<file path="src/rtl/note_sequencer.sv">
// note_sequencer: buffers {tone, duration} notes in a small FIFO and plays them
// back one at a time, inserting a silent gap between consecutive notes.
// Optional build macro SEQ_LOOP_EN adds a LOOP input that recirculates each
// played entry to the tail so the queue repeats until stopped or cleared.
// All outputs come straight from flops; next-state values are decoded once in
// the combinational block and registered.
module note_sequencer #(
  parameter int CLK_HZ         = 100_000_000,
  parameter int TICK_HZ        = 100,
  parameter int DUR_UNIT_TICKS = 10,
  parameter int GAP_TICKS      = 5,
  parameter int AW             = 4
) (
  input  logic          CLK,
  input  logic          RST_N,
  input  logic          WR_EN,
  input  logic [3:0]    WR_TONE,
  input  logic [3:0]    WR_DUR,
  input  logic          PLAY,
  input  logic          STOP,
  input  logic          CLEAR,
`ifdef SEQ_LOOP_EN
  input  logic          LOOP,
`endif
  output logic [3:0]    TONE,
  output logic [3:0]    DURATION,
  output logic          BUSY,
  output logic          NOTE_DONE,
  output logic          EMPTY,
  output logic          FULL,
  output logic [AW:0]   COUNT,
  output logic          OVF
);

  localparam int P        = CLK_HZ / TICK_HZ;
  localparam int PW       = (P > 1) ? $clog2(P) : 1;
  localparam int DEPTH    = 1 << AW;
  localparam int NOTE_MAX = 16 * DUR_UNIT_TICKS;
  localparam int CNT_MAX  = (NOTE_MAX > GAP_TICKS) ? NOTE_MAX : GAP_TICKS;
  localparam int CW       = $clog2(CNT_MAX + 1) + 1;

  localparam logic [PW-1:0] PRE_LAST  = PW'(P - 1);
  localparam logic [PW-1:0] PRE_ZERO  = PW'(0);
  localparam logic [PW-1:0] PRE_ONE   = PW'(1);
  localparam logic [CW-1:0] CNT_ONE   = CW'(1);
  localparam logic [CW-1:0] GAP_LOAD  = CW'(GAP_TICKS);
  localparam logic [AW:0]   CNT_FULL  = (AW+1)'(DEPTH);
  localparam logic [AW:0]   OCC_ZERO  = (AW+1)'(0);
  localparam logic [AW:0]   OCC_ONE   = (AW+1)'(1);
  localparam logic [AW-1:0] PTR_ZERO  = AW'(0);
  localparam logic [AW-1:0] PTR_ONE   = AW'(1);
  localparam bit            HAS_GAP   = (GAP_TICKS > 0);

  typedef enum logic [1:0] {
    S_IDLE = 2'd0,
    S_LOAD = 2'd1,
    S_NOTE = 2'd2,
    S_GAP  = 2'd3
  } state_t;

  // ---------------------------------------------------------------------------
  // State and storage
  // ---------------------------------------------------------------------------
  state_t          state_r;
  logic [PW-1:0]   pre_r;
  logic [CW-1:0]   cnt_r;
  logic [3:0]      note_tone_r;
  logic [3:0]      note_dur_r;
  logic [7:0]      mem_r [DEPTH];
  logic [AW-1:0]   wr_ptr_r;
  logic [AW-1:0]   rd_ptr_r;
  logic [AW:0]     count_r;
  logic            ovf_r;
  logic [3:0]      tone_out_r;
  logic            busy_r;
  logic            note_done_r;
  logic            empty_r;
  logic            full_r;

  // ---------------------------------------------------------------------------
  // Combinational decode
  // ---------------------------------------------------------------------------
  state_t          state_next_s;
  logic [PW-1:0]   pre_next_s;
  logic [CW-1:0]   cnt_next_s;
  logic [3:0]      note_tone_next_s;
  logic [3:0]      note_dur_next_s;
  logic            pop_s;
  logic            tick_s;
  logic            abort_s;
  logic            fifo_empty_s;
  logic            fifo_full_s;
  logic [7:0]      head_s;
  logic [CW-1:0]   load_cnt_s;
  logic            loop_s;
  logic            wr_block_s;
  logic            wr_req_s;
  logic            wr_ok_s;
  logic            push_s;
  logic [7:0]      push_data_s;
  logic            ovf_set_s;
  logic [AW:0]     count_next_s;
  logic [3:0]      tone_out_next_s;
  logic            note_done_next_s;

`ifdef SEQ_LOOP_EN
  assign loop_s = LOOP;
`else
  assign loop_s = 1'b0;
`endif

  assign tick_s       = (pre_r == PRE_LAST);
  assign fifo_empty_s = (count_r == OCC_ZERO);
  assign fifo_full_s  = (count_r == CNT_FULL);
  assign head_s       = mem_r[rd_ptr_r];
  assign load_cnt_s   = CW'(({28'd0, head_s[3:0]} + 32'd1) * 32'(DUR_UNIT_TICKS));
  // CLEAR outside IDLE doubles as STOP; STOP always takes priority over PLAY.
  assign abort_s      = STOP || (CLEAR && (state_r != S_IDLE));

  // Next-state, tick counter, prescaler and note latch decode.
  always_comb begin
    state_next_s     = state_r;
    cnt_next_s       = cnt_r;
    note_tone_next_s = note_tone_r;
    note_dur_next_s  = note_dur_r;
    pop_s            = 1'b0;
    if (tick_s) begin
      pre_next_s = PRE_ZERO;
    end else begin
      pre_next_s = pre_r + PRE_ONE;
    end

    case (state_r)
      S_IDLE: begin
        if (PLAY && !CLEAR && !fifo_empty_s) begin
          state_next_s = S_LOAD;
        end else begin
          state_next_s = S_IDLE;
        end
      end
      S_LOAD: begin
        pop_s            = 1'b1;
        note_tone_next_s = head_s[7:4];
        note_dur_next_s  = head_s[3:0];
        cnt_next_s       = load_cnt_s;
        pre_next_s       = PRE_ZERO;
        state_next_s     = S_NOTE;
      end
      S_NOTE: begin
        if (tick_s) begin
          if (cnt_r <= CNT_ONE) begin
            if (HAS_GAP) begin
              cnt_next_s   = GAP_LOAD;
              state_next_s = S_GAP;
            end else if (!fifo_empty_s) begin
              state_next_s = S_LOAD;
            end else begin
              state_next_s = S_IDLE;
            end
          end else begin
            cnt_next_s = cnt_r - CNT_ONE;
          end
        end else begin
          cnt_next_s = cnt_r;
        end
      end
      S_GAP: begin
        if (tick_s) begin
          if (cnt_r <= CNT_ONE) begin
            if (!fifo_empty_s) begin
              state_next_s = S_LOAD;
            end else begin
              state_next_s = S_IDLE;
            end
          end else begin
            cnt_next_s = cnt_r - CNT_ONE;
          end
        end else begin
          cnt_next_s = cnt_r;
        end
      end
      default: begin
        state_next_s = S_IDLE;
      end
    endcase

    // Abort returns to IDLE without consuming the head entry.
    if (abort_s) begin
      state_next_s     = S_IDLE;
      pop_s            = 1'b0;
      note_tone_next_s = note_tone_r;
      note_dur_next_s  = note_dur_r;
    end else begin
      state_next_s = state_next_s;
    end
  end

  // FIFO write arbitration, occupancy and overflow decode.
  always_comb begin
    wr_block_s = loop_s && (state_r != S_IDLE);
    wr_req_s   = WR_EN && !CLEAR && !wr_block_s;
    wr_ok_s    = wr_req_s && (!fifo_full_s || pop_s);
    ovf_set_s  = wr_req_s && fifo_full_s && !pop_s;
    if (loop_s && pop_s) begin
      push_s      = 1'b1;
      push_data_s = head_s;
    end else begin
      push_s      = wr_ok_s;
      push_data_s = {WR_TONE, WR_DUR};
    end
    if (CLEAR) begin
      count_next_s = OCC_ZERO;
    end else begin
      case ({push_s, pop_s})
        2'b10:   count_next_s = count_r + OCC_ONE;
        2'b01:   count_next_s = count_r - OCC_ONE;
        default: count_next_s = count_r;
      endcase
    end
  end

  // Output decode from next-state values so every output is a flop.
  always_comb begin
    if (state_next_s == S_NOTE) begin
      tone_out_next_s = note_tone_next_s;
    end else begin
      tone_out_next_s = 4'd0;
    end
    // NOTE_DONE is high during the final NOTE cycle: the one whose tick
    // brings the counter to zero.
    note_done_next_s = (state_next_s == S_NOTE) && (cnt_next_s == CNT_ONE) &&
                       (pre_next_s == PRE_LAST);
  end

  // ---------------------------------------------------------------------------
  // Registers
  // ---------------------------------------------------------------------------

  // FSM state, prescaler, tick counter and latched note.
  always_ff @(posedge CLK or negedge RST_N) begin
    if (!RST_N) begin
      state_r     <= S_IDLE;
      pre_r       <= PRE_ZERO;
      cnt_r       <= '0;
      note_tone_r <= 4'd0;
      note_dur_r  <= 4'd0;
    end else begin
      state_r     <= state_next_s;
      pre_r       <= pre_next_s;
      cnt_r       <= cnt_next_s;
      note_tone_r <= note_tone_next_s;
      note_dur_r  <= note_dur_next_s;
    end
  end

  // FIFO pointers, occupancy and sticky overflow flag.
  always_ff @(posedge CLK or negedge RST_N) begin
    if (!RST_N) begin
      wr_ptr_r <= PTR_ZERO;
      rd_ptr_r <= PTR_ZERO;
      count_r  <= OCC_ZERO;
      ovf_r    <= 1'b0;
    end else if (CLEAR) begin
      wr_ptr_r <= PTR_ZERO;
      rd_ptr_r <= PTR_ZERO;
      count_r  <= OCC_ZERO;
      ovf_r    <= 1'b0;
    end else begin
      if (push_s) begin
        wr_ptr_r <= wr_ptr_r + PTR_ONE;
      end
      if (pop_s) begin
        rd_ptr_r <= rd_ptr_r + PTR_ONE;
      end
      count_r <= count_next_s;
      if (ovf_set_s) begin
        ovf_r <= 1'b1;
      end
    end
  end

  // FIFO storage array.
  always_ff @(posedge CLK or negedge RST_N) begin
    if (!RST_N) begin
      for (int i = 0; i < DEPTH; i++) begin
        mem_r[i] <= 8'd0;
      end
    end else if (push_s && !CLEAR) begin
      mem_r[wr_ptr_r] <= push_data_s;
    end
  end

  // Registered outputs.
  always_ff @(posedge CLK or negedge RST_N) begin
    if (!RST_N) begin
      tone_out_r  <= 4'd0;
      busy_r      <= 1'b0;
      note_done_r <= 1'b0;
      empty_r     <= 1'b1;
      full_r      <= 1'b0;
    end else begin
      tone_out_r  <= tone_out_next_s;
      busy_r      <= (state_next_s != S_IDLE);
      note_done_r <= note_done_next_s;
      empty_r     <= (count_next_s == OCC_ZERO);
      full_r      <= (count_next_s == CNT_FULL);
    end
  end

  assign TONE      = tone_out_r;
  assign DURATION  = note_dur_r;
  assign BUSY      = busy_r;
  assign NOTE_DONE = note_done_r;
  assign EMPTY     = empty_r;
  assign FULL      = full_r;
  assign COUNT     = count_r;
  assign OVF       = ovf_r;

endmodule

</file>
<file path="config.mk">
export PLATFORM = ihp-sg13g2
export DESIGN_NAME = note_sequencer
export DESIGN_NICKNAME = d
export VERILOG_FILES = /design/src/rtl/note_sequencer.sv
export SDC_FILE = /design/constraint.sdc
export NUM_CORES = 1
export LEC_CHECK = 0
export BUFFER_PORTS_ARGS = -buffer_cell sg13g2_buf_2
export CAP_MARGIN = 30
export CORE_MARGIN = 25
export CORE_UTILIZATION = 55
export DETAILED_ROUTE_END_ITERATION = 7
export MAX_ROUTING_LAYER = Metal4
export PLACE_DENSITY = 0.79
export SYNTH_ARGS = -nofsm -noshare
export SYNTH_HDL_FRONTEND = slang
export SYNTH_SLANG_ARGS = --single-unit
</file>
<file path="constraint.sdc">
create_clock -name CLK -period 1.8 [get_ports CLK]
set_clock_uncertainty 0.05 [all_clocks]
set_input_delay 0 -clock CLK [delete_from_list [all_inputs] [get_ports CLK]]
set_output_delay 0 -clock CLK [all_outputs]
set_load 0.02 [all_outputs]
</file>
==> out/metrics.cfg, run 1 <==
[worst_setup_path]
critPathLaunchType=flip-flop
required_ns=2.00
worstPathMaxFanout=8
worstPathArrival_ns=1.92
crit_type=reg -> reg
endpoint_kind=flip-flop

[place]
dp_hpwl_um=21400
portBuffers=31
dp.cells=838
place.gp.congestion=0.626
place_ws_ns=0.0413

[yosys]
synth-xor-area-share_pct=2.91
yosysUniqueCellTypes=36
yosysWarnings=1
synthSimpleGateAreaFrac_pct=12.2
ys_ff_latch=189
synth_compound_area_share_pct=2.57
syn_area_um2=17000
netlist_top_cells_area=dfrbpq_1 55%, mux2_1 16%, mux4_1 7.4%, nor2_1 2.8%, buf_1 1.7%
post_synth.cell_area_avg_um2=22.1
synth_cells=769
synth_top_area_cell=dfrbpq_1
ys_seq_area_share_pct=54.6
synth_flop_cell=dfrbpq_1
synthesis.nets=783
synth_comb_area_leader=multiplexers
synth_top_area_share_pct=54.6
synth.area.mux_share_pct=23.2

[route]
wire_per_inst_um=33.3
antenna_left=0
drt-total-wl_um=30200
firstDrtPassIters=5
viasPerCell=7.08
drt_iter0_drc=331
vias=6410
drc=0

[global_route]
grt_antenna_before_repair=0
overflow=0
grt_usage_pct=10.9
grt_max_degree=17
grt_pass1_wl_um=47100
first_global_vias=6756

[die]
initial_core_util_pct=55.8
die_x_um=226
die_area_um2=50900
rows=46
die_h_um=226
pin_count=32
core_um2=30400
taps=0

[finish]
final_cell_mix=188 x dfrbpq_1, 148 x mux2_1, 84 x buf_1, 66 x nor2_1, 53 x buf_2
layout_commonest_cell=dfrbpq_1
nets=919
fin_cells=906
fin_util_pct=63.6
diodes=0
area_growth_pct=13.8
drive_gt1_share_pct=14.1

[sta]
period_needed_ns=1.73
drv_fanout=1
period_share_pct=96.0
worstMarginPinSlew_ns=0.453
finalSetupViolCount=0
hold_viol_final=0
maxSlewHeadroom_pct=81.9
slew_viol_final=0
worst_slack_ns=0.0727
fmax_ghz=0.579

[cts]
clock_sinks=189
clock_latency_ns=0.37
cts_max_level=5
cts_buffers=49
root_buffer=buf_8
clk_pin_slew_ns=0.03
cts_tree=done
cts_buffer_depth=3

[worst_hold_path]
hp-class=in -> reg

[outcome]
outcome=complete, but fails checks
failed_checks=fanout limit

[pwr]
power-per-cell-area_nw_per_um2=588
p_leak_nw=841
peakVddDrop_mv=7.14

[run]
maxCapViolations=0

-- where the power goes --
| group | switching (mW) | internal [mW] |
|---|---|---|
| combinational | 0.516 | 0.493 |
| sequential | 0.173 | 6.25 |
| clock | 1.28 | 2.64 |
| total | 1.97 | 9.38 |
-- synth_stat cells (17+ instances only) --
cell / count
buf_1: 40
buf_2: 22
dfrbpq_1: 189
inv_1: 17
mux2_1: 148
mux4_1: 33
nand2_1: 37
nand3_1: 26
nor2_1: 66
nor3_1: 18
o21ai_1: 19
xnor2_1: 20
-- worst max-delay path: stages (launching register included) --
cell and delay (ns):
dfrbpq_1 0.23, nand2b_1 0.09, o21ai_1 0.14, o21ai_1 0.10
buf_1 0.13, nor2_2 0.17, and2_2 0.20, nand3_1 0.11
buf_2 0.20, mux2_1 0.17
-- worst paths after layout --
path                                          from                      end  slack [ns]  cells past startpoint
max                           state_r[0]$_DFF_PN0_     mem_r[3]$_DFFE_PN0P_        0.07                      9
min                                           STOP     state_r[0]$_DFF_PN0_        0.11                      3
max reg2reg                   state_r[0]$_DFF_PN0_     mem_r[3]$_DFFE_PN0P_        0.07                      9
min reg2reg                DURATION[3]$_DFFE_PN0P_  DURATION[3]$_DFFE_PN0P_        0.24                      2
max in group asynchronous                    RST_N    mem_r[67]$_DFFE_PN0P_        0.79                      5
min in group asynchronous                    RST_N     mem_r[4]$_DFFE_PN0P_        0.23                      2
-- repair_timing --
item / CTS / global route
hold endpoints to repair: 101 / 0
setup buffers: 0 / 3
resized for setup: 0 / 12
setup endpoints to repair: 0 / 58
hold buffers: 13 / 0
-- per-stage QoR --
step / setup TNS [ns] / power, mW / hold WS (ns) / instance area, um^2
floorplan: 0 / 7.13 / 0.0132 / 17000
CTS: 0 / 11.4 / 0.0853 / 19200
detailed placement: 0 / 7.43 / 0.114 / 17500
global route: -0.151 / 11.7 / 0.0952 / 19300
finish: 0 / 11.4 / 0.113 / 19300
global placement: 0 / 7.38 / 0.108 / 17500
-- cell type report --
type	count	area [um^2]
fill	1338	11100
sequential	189	9260
multi-input combinational	489	6960
clock buffer	49	1500
timing repair buffer	159	1480
inverter	17	94.3
clock inverter	3	16.3
-- state kept, by name, summed over array words and instances (netlist names) --
register / count
cnt_r: 9
TONE: 4
wr_ptr_r: 4
state_r: 2
EMPTY: 1
NOTE_DONE: 1
rd_ptr_r: 4
FULL: 1
note_tone_r: 4
OVF: 1
mem_r: 128
DURATION: 4
pre_r: 20
COUNT: 5
BUSY: 1
-- metal layers --
layer | vias to the layer above | track usage (%) | routed length [um]
Metal1 | 3154 | - | -
Metal2 | 3036 | 19.5 | 15700
Metal3 | 220 | 12.3 | 13100
Metal4 | 0 | 0.498 | 1360
Metal5 | - | - | 0
-- cell families (layout without fill, tap and decap cells) --
| group | Yosys count | after routing |
|---|---|---|
| xor+xnor | 34 | 34 |
| buf+inv | 91 | 228 |
| flops | 189 | 189 |
| compound gates | 42 | 42 |
| mux | 181 | 181 |
| simple gates | 232 | 232 |
(Power assumes the default switching activity.)
==> run 2: changes to the inputs <==
==> constraint.sdc (replaced) <==
create_clock -name CLK -period 1.55 [get_ports CLK]
set_clock_uncertainty 0.05 [all_clocks]
set_input_delay 0 -clock CLK [delete_from_list [all_inputs] [get_ports CLK]]
set_output_delay 0 -clock CLK [all_outputs]
set_load 0.02 [all_outputs]
==> run 2 against run 1 <==
Compared with the run above: the flow finishes with violations (fanout limit, setup timing); sequential share of layout area fell by 2.3 points; wire length rose by 6.7%; design area rose by 5.2%; global-route usage rose by 0.69 points; critical path depth fell by 1; total power rose by 18%; register-to-register slack got worse by 0.15 ns; non-clock buffer count rose by 72; final cell count rose by 8.1%; via count rose by 5.1%; largest power group unchanged; highest routed layer unchanged.
==> out/metrics.cfg, run 2 (synthesis results as in run 1) <==
[worst_setup_path]
crit_type=reg -> reg
worstPathMaxFanout=3  ; -5
cp_top_family=simple AND/OR/NAND/NOR gates
required_ns=1.73  ; -0.27 ns
cp_slowest_cell=mux2_1
slowest_delay_ns=0.20  ; -0.03 ns
endpoint_kind=flip-flop
crit_top_cell=nor4_2
critPathLaunchType=flip-flop
worstPathArrival_ns=1.80  ; -0.12 ns
crit_chain=and4_1, nand3_1, nor4_2, mux2_1, a22oi_1, nand2_1, or4_1, nor4_2
critPathBufInv=0  ; -2

[finish]
final_cell_mix=183 x dfrbpq_1, 148 x mux2_1, 144 x buf_1, 61 x nor2_1, 57 x buf_8
fin_util_pct=66.8  ; +3.3 points
layout_commonest_cell=dfrbpq_1
fillCellCount=1254  ; -6.3%
fin_cells=979  ; +8.1%
regMostFlops=mem_r
area_growth_pct=19.7
drive_gt1_share_pct=17.5  ; +3.3 points
largest_register_ffs=128  ; unchanged
nets=991  ; +7.8%
reg_top3=mem_r: 128 flops, pre_r: 20 flops, cnt_r: 9 flops
diodes=0  ; unchanged

[die]
die_area_um2=50900  ; unchanged
pin_count=32  ; unchanged
rows=46  ; unchanged
initial_core_util_pct=55.8  ; unchanged
die_x_um=226  ; unchanged
core_um2=30400  ; unchanged
die_h_um=226  ; unchanged
taps=0  ; unchanged

[sta]
fmax_ghz=0.616  ; +6.5%
worstMarginPinSlew_ns=0.289  ; -0.164 ns
tns_ns=-0.286  ; -0.286 ns
hold_slack_ns=0.149  ; +0.0362 ns
slew_viol_final=0  ; unchanged
finalSetupViolCount=13  ; +13
drv_fanout=1  ; unchanged
period_share_pct=105  ; +8.7 points
maxSlewHeadroom_pct=88.5  ; +6.5 points
period_needed_ns=1.62  ; -0.105 ns
grt_setup_unrepaired=yes
worst_slack_ns=-0.0725  ; -0.145 ns
hold_viol_final=0  ; unchanged

[route]
antenna_left=0  ; unchanged
wire_per_inst_um=32.9  ; -1.3%
viasPerCell=6.88  ; -2.7%
drt_iter0_drc=368  ; +11%
drc=0  ; unchanged
firstDrtPassIters=5  ; unchanged
vias=6739  ; +5.1%
drt-total-wl_um=32200  ; +6.7%

[place]
portBuffers=31  ; unchanged
dp.cells=892  ; +6.4%
place.gp.congestion=0.619  ; -1.1%
dp_hpwl_um=22500  ; +5.2%

[pwr]
power-per-cell-area_nw_per_um2=657  ; +12%
peakVddDrop_mv=7.87  ; +10%
p_leak_nw=803  ; -4.5%

[worst_hold_path]
hp-class=in -> reg

[outcome]
outcome=complete, but fails checks
failed_checks=fanout limit, setup timing

[cts]
clock_latency_ns=0.37  ; about the same
cts_max_level=5  ; unchanged
root_buffer=buf_8
cts_buffers=49  ; unchanged
cts_buffer_depth=3  ; unchanged
cts_tree=done
clk_pin_slew_ns=0.03  ; about the same
clock_sinks=189  ; unchanged

[global_route]
grt_max_degree=17  ; unchanged
grt_usage_pct=11.6  ; +0.69 points
first_global_vias=6902  ; +2.2%
overflow=0  ; unchanged
grt_antenna_before_repair=0  ; unchanged
grt_pass1_wl_um=49400  ; +5.0%

[run]
maxCapViolations=0  ; unchanged

==> run 2: cell types whose count changed in the layout (fill, tap and decap cells not counted), sizes merged <==
cell / previous run / this run
buf: 195 / 268
==> run 2: cell type report <==
cell class              instances  area [um^2]  area share (%)
clock buffers                  50         1510            7.44
clock inverters                 3         16.3          0.0804
inverters                      17         96.2           0.474
multi-input cells             489         7120            35.1
flip-flops and latches        189         9270            45.6
repair buffers                231         2300            11.3
==> run 2: stage by stage <==
step | setup WS (ns) | power [mW] | cell area (um^2)
after floorplan | -0.106 | 8.29 | 17000
after global placement | -0.00803 | 8.64 | 18100
after detailed placement | -0.0802 | 8.72 | 18100
after CTS | -0.0364 | 13.3 | 20100
after global routing | -0.150 | 13.7 | 20300
final | -0.0725 | 13.4 | 20300
==> run 2: path summary, 6_finish.rpt <==
kind	start	endpoint	slack, ns	cells past startpoint
hold reg to reg	DURATION[1]$_DFFE_PN0P_	DURATION[1]$_DFFE_PN0P_	0.24	2
min in group asynchronous	RST_N	note_tone_r[3]$_DFF_PN0_	0.36	3
max in group asynchronous	RST_N	mem_r[25]$_DFFE_PN0P_	0.59	5
hold / removal	WR_DUR[0]	mem_r[88]$_DFFE_PN0P_	0.15	3
setup reg to reg	pre_r[2]$_DFF_PN0_	NOTE_DONE$_DFF_PN0_	-0.07	8
setup / recovery	pre_r[2]$_DFF_PN0_	NOTE_DONE$_DFF_PN0_	-0.07	8
==> run 2: per-layer routing <==
layer | up-vias | routed length (um) | track usage [%]
Metal4 | 0 | 1610 | 0.292
Metal5 | - | 0 | -
Metal2 | 3159 | 17100 | 21.3
Metal3 | 264 | 13500 | 12.8
Metal1 | 3316 | - | -
==> run 2: where the power goes <==
| group | switching (mW) | internal, mW |
|---|---|---|
| combinational | 0.661 | 0.659 |
| clock | 1.49 | 3.07 |
| sequential | 0.204 | 7.26 |
| total | 2.35 | 11.0 |
==> run 2: tightest hold or removal path, stage by stage <==
cell	delay, ns
dlygate4sd3_1	0.34
buf_2	0.08
mux2_1	0.09
==> run 2: what timing repair did <==
item | CTS | global route
endpoints found under the hold margin | 91 | 0
gates resized for setup | 27 | 33
hold buffers | 13 | 0
endpoints found under the setup margin | 71 | 137
pin swaps | 15 | 21
setup buffers | 8 | 13
cloned | 0 | 0
==> run 3: changes to the inputs <==
==> constraint.sdc (replaced) <==
create_clock -name CLK -period 1.55 [get_ports CLK]
set_clock_uncertainty 0.05 [all_clocks]
set_input_delay 0.31 -clock CLK [delete_from_list [all_inputs] [get_ports CLK]]
set_output_delay 0.31 -clock CLK [all_outputs]
set_load 0.02 [all_outputs]
==> run 3 against run 2 <==
Compared with the run above: the flow still finishes with violations (fanout limit, setup timing); combinational power is essentially flat; maximum frequency decreased by 0.18%; sequential cell count unchanged; non-clock buffer count up 12; critical path type unchanged; critical endpoint is now cnt_r[5]$_DFF_PN0_; largest power group unchanged; highest routed layer unchanged.
==> out/metrics.cfg, run 3 (synthesis results as in run 1) <==
[cts]
cts_buffers=49  ; unchanged
clk_pin_slew_ns=0.03  ; about the same
root_buffer=buf_8
cts_buffer_depth=3  ; unchanged
cts_max_level=5  ; unchanged
ctsHoldBuffers=0  ; -13
cts_tree=done
clock_sinks=189  ; unchanged
clock_latency_ns=0.38  ; about the same

[finish]
multiInputGateArea_um2=7060  ; -0.84%
final_cell_mix=184 x dfrbpq_1, 151 x buf_1, 148 x mux2_1, 63 x nor2_1, 59 x buf_2
regArea_um2=9270  ; about the same
fin_cells=991  ; +1.2%
drive_gt1_share_pct=18.1  ; +0.60 points
layout_commonest_cell=dfrbpq_1
reg_top3=mem_r: 128 flops, pre_r: 20 flops, cnt_r: 9 flops
diodes=0  ; unchanged
regMostFlops=mem_r
largest_register_ffs=128  ; unchanged
area_growth_pct=19.7  ; unchanged
fillCellCount=1230  ; -1.9%
fin_area_um2=20300  ; unchanged
nets=1003  ; +1.2%
fin_util_pct=66.8  ; unchanged

[pwr]
power-per-cell-area_nw_per_um2=659  ; +0.28%
p_total_mw=13.4  ; +0.28%
p_leak_nw=810  ; +0.86%
p_clk_share_pct=34.3  ; about the same
switching_share_pct=17.8  ; +0.17 points
combPwrFrac_pct=10.1  ; +0.2 points
seq_power_share_pct=55.6  ; -0.3 points
peakVddDrop_mv=6.73  ; -14%
p_switching_mw=2.38  ; +1.2%
p_int_mw=11.0  ; about the same

[die]
taps=0  ; unchanged
rows=46  ; unchanged
core_um2=30400  ; unchanged
die_area_um2=50900  ; unchanged
die_h_um=226  ; unchanged
pin_count=32  ; unchanged
initial_core_util_pct=55.8  ; unchanged
die_x_um=226  ; unchanged

[sta]
worst_slack_ns=-0.0755  ; -0.00298 ns
slew_viol_final=0  ; unchanged
finalSetupViolCount=3  ; -10
period_share_pct=105  ; +0.19 points
tns_ns=-0.166  ; +0.120 ns
maxSlewHeadroom_pct=90.2  ; +1.7 points
fmax_ghz=0.615  ; -0.18%
hold_viol_final=0  ; unchanged
grt_setup_unrepaired=yes
period_needed_ns=1.63  ; +0.00298 ns
hold_slack_ns=0.107  ; -0.0425 ns
drv_fanout=1  ; unchanged
worstMarginPinSlew_ns=0.246  ; -0.0426 ns

[worst_setup_path]
reg2reg_slack_ns=-0.08  ; about the same
reg2reg_from=rd_ptr_r[0]$_DFFE_PN0P_
endpoint_kind=flip-flop
worstPathMaxFanout=8  ; +5
r2r_end=cnt_r[5]$_DFF_PN0_
critPathLaunchType=flip-flop
rr_worst_depth=10  ; +2
required_ns=1.75  ; +0.02 ns
crit_type=reg -> reg
worstPathArrival_ns=1.82  ; +0.02 ns

[worst_hold_path]
hp-class=in -> reg
hold_depth=3  ; unchanged
hp-start=PLAY
hold_end=state_r[0]$_DFF_PN0_

[route]
firstDrtPassIters=5  ; unchanged
drt_iter0_drc=373  ; +1.4%
viasPerCell=6.94  ; +0.86%
drt-total-wl_um=32100  ; -0.15%
vias=6880  ; +2.1%
wire_per_inst_um=32.4  ; -1.4%
drc=0  ; unchanged
antenna_left=0  ; unchanged

[global_route]
grt_pass1_wl_um=49500  ; +0.12%
grt_antenna_before_repair=0  ; unchanged
grt_max_degree=17  ; unchanged
grt_usage_pct=11.5  ; -0.13 points
first_global_vias=7010  ; +1.6%
overflow=0  ; unchanged

[place]
dp.cells=918  ; +2.9%
place_ws_ns=-0.154  ; -0.0739 ns
dp_hpwl_um=22900  ; +1.9%
dpl_cell_area_um2=18400  ; +1.3%
place.gp.congestion=0.624  ; +0.78%
portBuffers=31  ; unchanged

[run]
maxCapViolations=0  ; unchanged

[outcome]
outcome=complete, but fails checks
failed_checks=fanout limit, setup timing

==> run 3: cell types whose count changed in the layout (fill, tap and decap cells not counted), moves of 3 or more <==
cell / before / now
buf_1: 144 / 151
buf_4: 3 / 11
buf_2: 48 / 59
nor3_1: 7 / 10
dlygate4sd3_1: 13 / 0
nor3_2: 12 / 9
==> run 3: worst max-delay path: stages (launching register included) <==
cell and delay, ns:
dfrbpq_2 0.26, buf_8 0.12, buf_2 0.10, mux4_1 0.23, mux2_1 0.12, mux2_1 0.13, inv_1 0.06, nor2_1 0.05
mux2_1 0.14, a221oi_1 0.17, o21ai_1 0.07
==> run 3: worst max path at each step <==
stage                                        from                endpoint  slack [ns]  depth (start not counted)
after floorplan                pre_r[0]$_DFF_PN0_     NOTE_DONE$_DFF_PN0_       -0.11                         11
after global placement                      CLEAR  mem_r[107]$_DFFE_PN0P_       -0.14                          9
after detailed placement  rd_ptr_r[0]$_DFFE_PN0P_      cnt_r[3]$_DFF_PN0_       -0.15                         11
after CTS                      pre_r[3]$_DFF_PN0_     NOTE_DONE$_DFF_PN0_       -0.06                          9
after global routing      rd_ptr_r[0]$_DFFE_PN0P_      cnt_r[5]$_DFF_PN0_       -0.21                         10
final                     rd_ptr_r[0]$_DFFE_PN0P_      cnt_r[5]$_DFF_PN0_       -0.08                         10
==> run 3: timing repair <==
action,in CTS,in global routing
setup buffers,5,15
gates resized for setup,15,29
setup endpoints to repair,14,102
pin swaps,5,13
cloned,0,0
==> run 3: power by group through the flow <==
stage	combinational (mW)	clock (mW)	sequential (mW)
after floorplan	0.816	0	7.48
after global placement	1.19	0	7.48
after detailed placement	1.26	0	7.50
after CTS	1.30	4.61	7.45
after global routing	1.47	4.81	7.49
final	1.35	4.59	7.45
==> run 3: area by class of cell <==
| type | count | area share [%] |
|---|---|---|
| timing repair buffer | 243 | 11.6 |
| sequential | 189 | 45.6 |
| multi-input combinational | 489 | 34.8 |
| clock inverter | 3 | 0.0804 |
| inverter | 17 | 0.518 |
| clock buffer | 50 | 7.44 |
==> run 3: layer usage <==
layer	routed length (um)	global-route usage, %	share of wire (%)	vias to the layer above
Metal5	0	-	0	-
Metal4	1640	0.403	5.1	0
Metal2	17300	21.6	54	3290
Metal1	-	-	-	3329
Metal3	13200	12.1	41	261
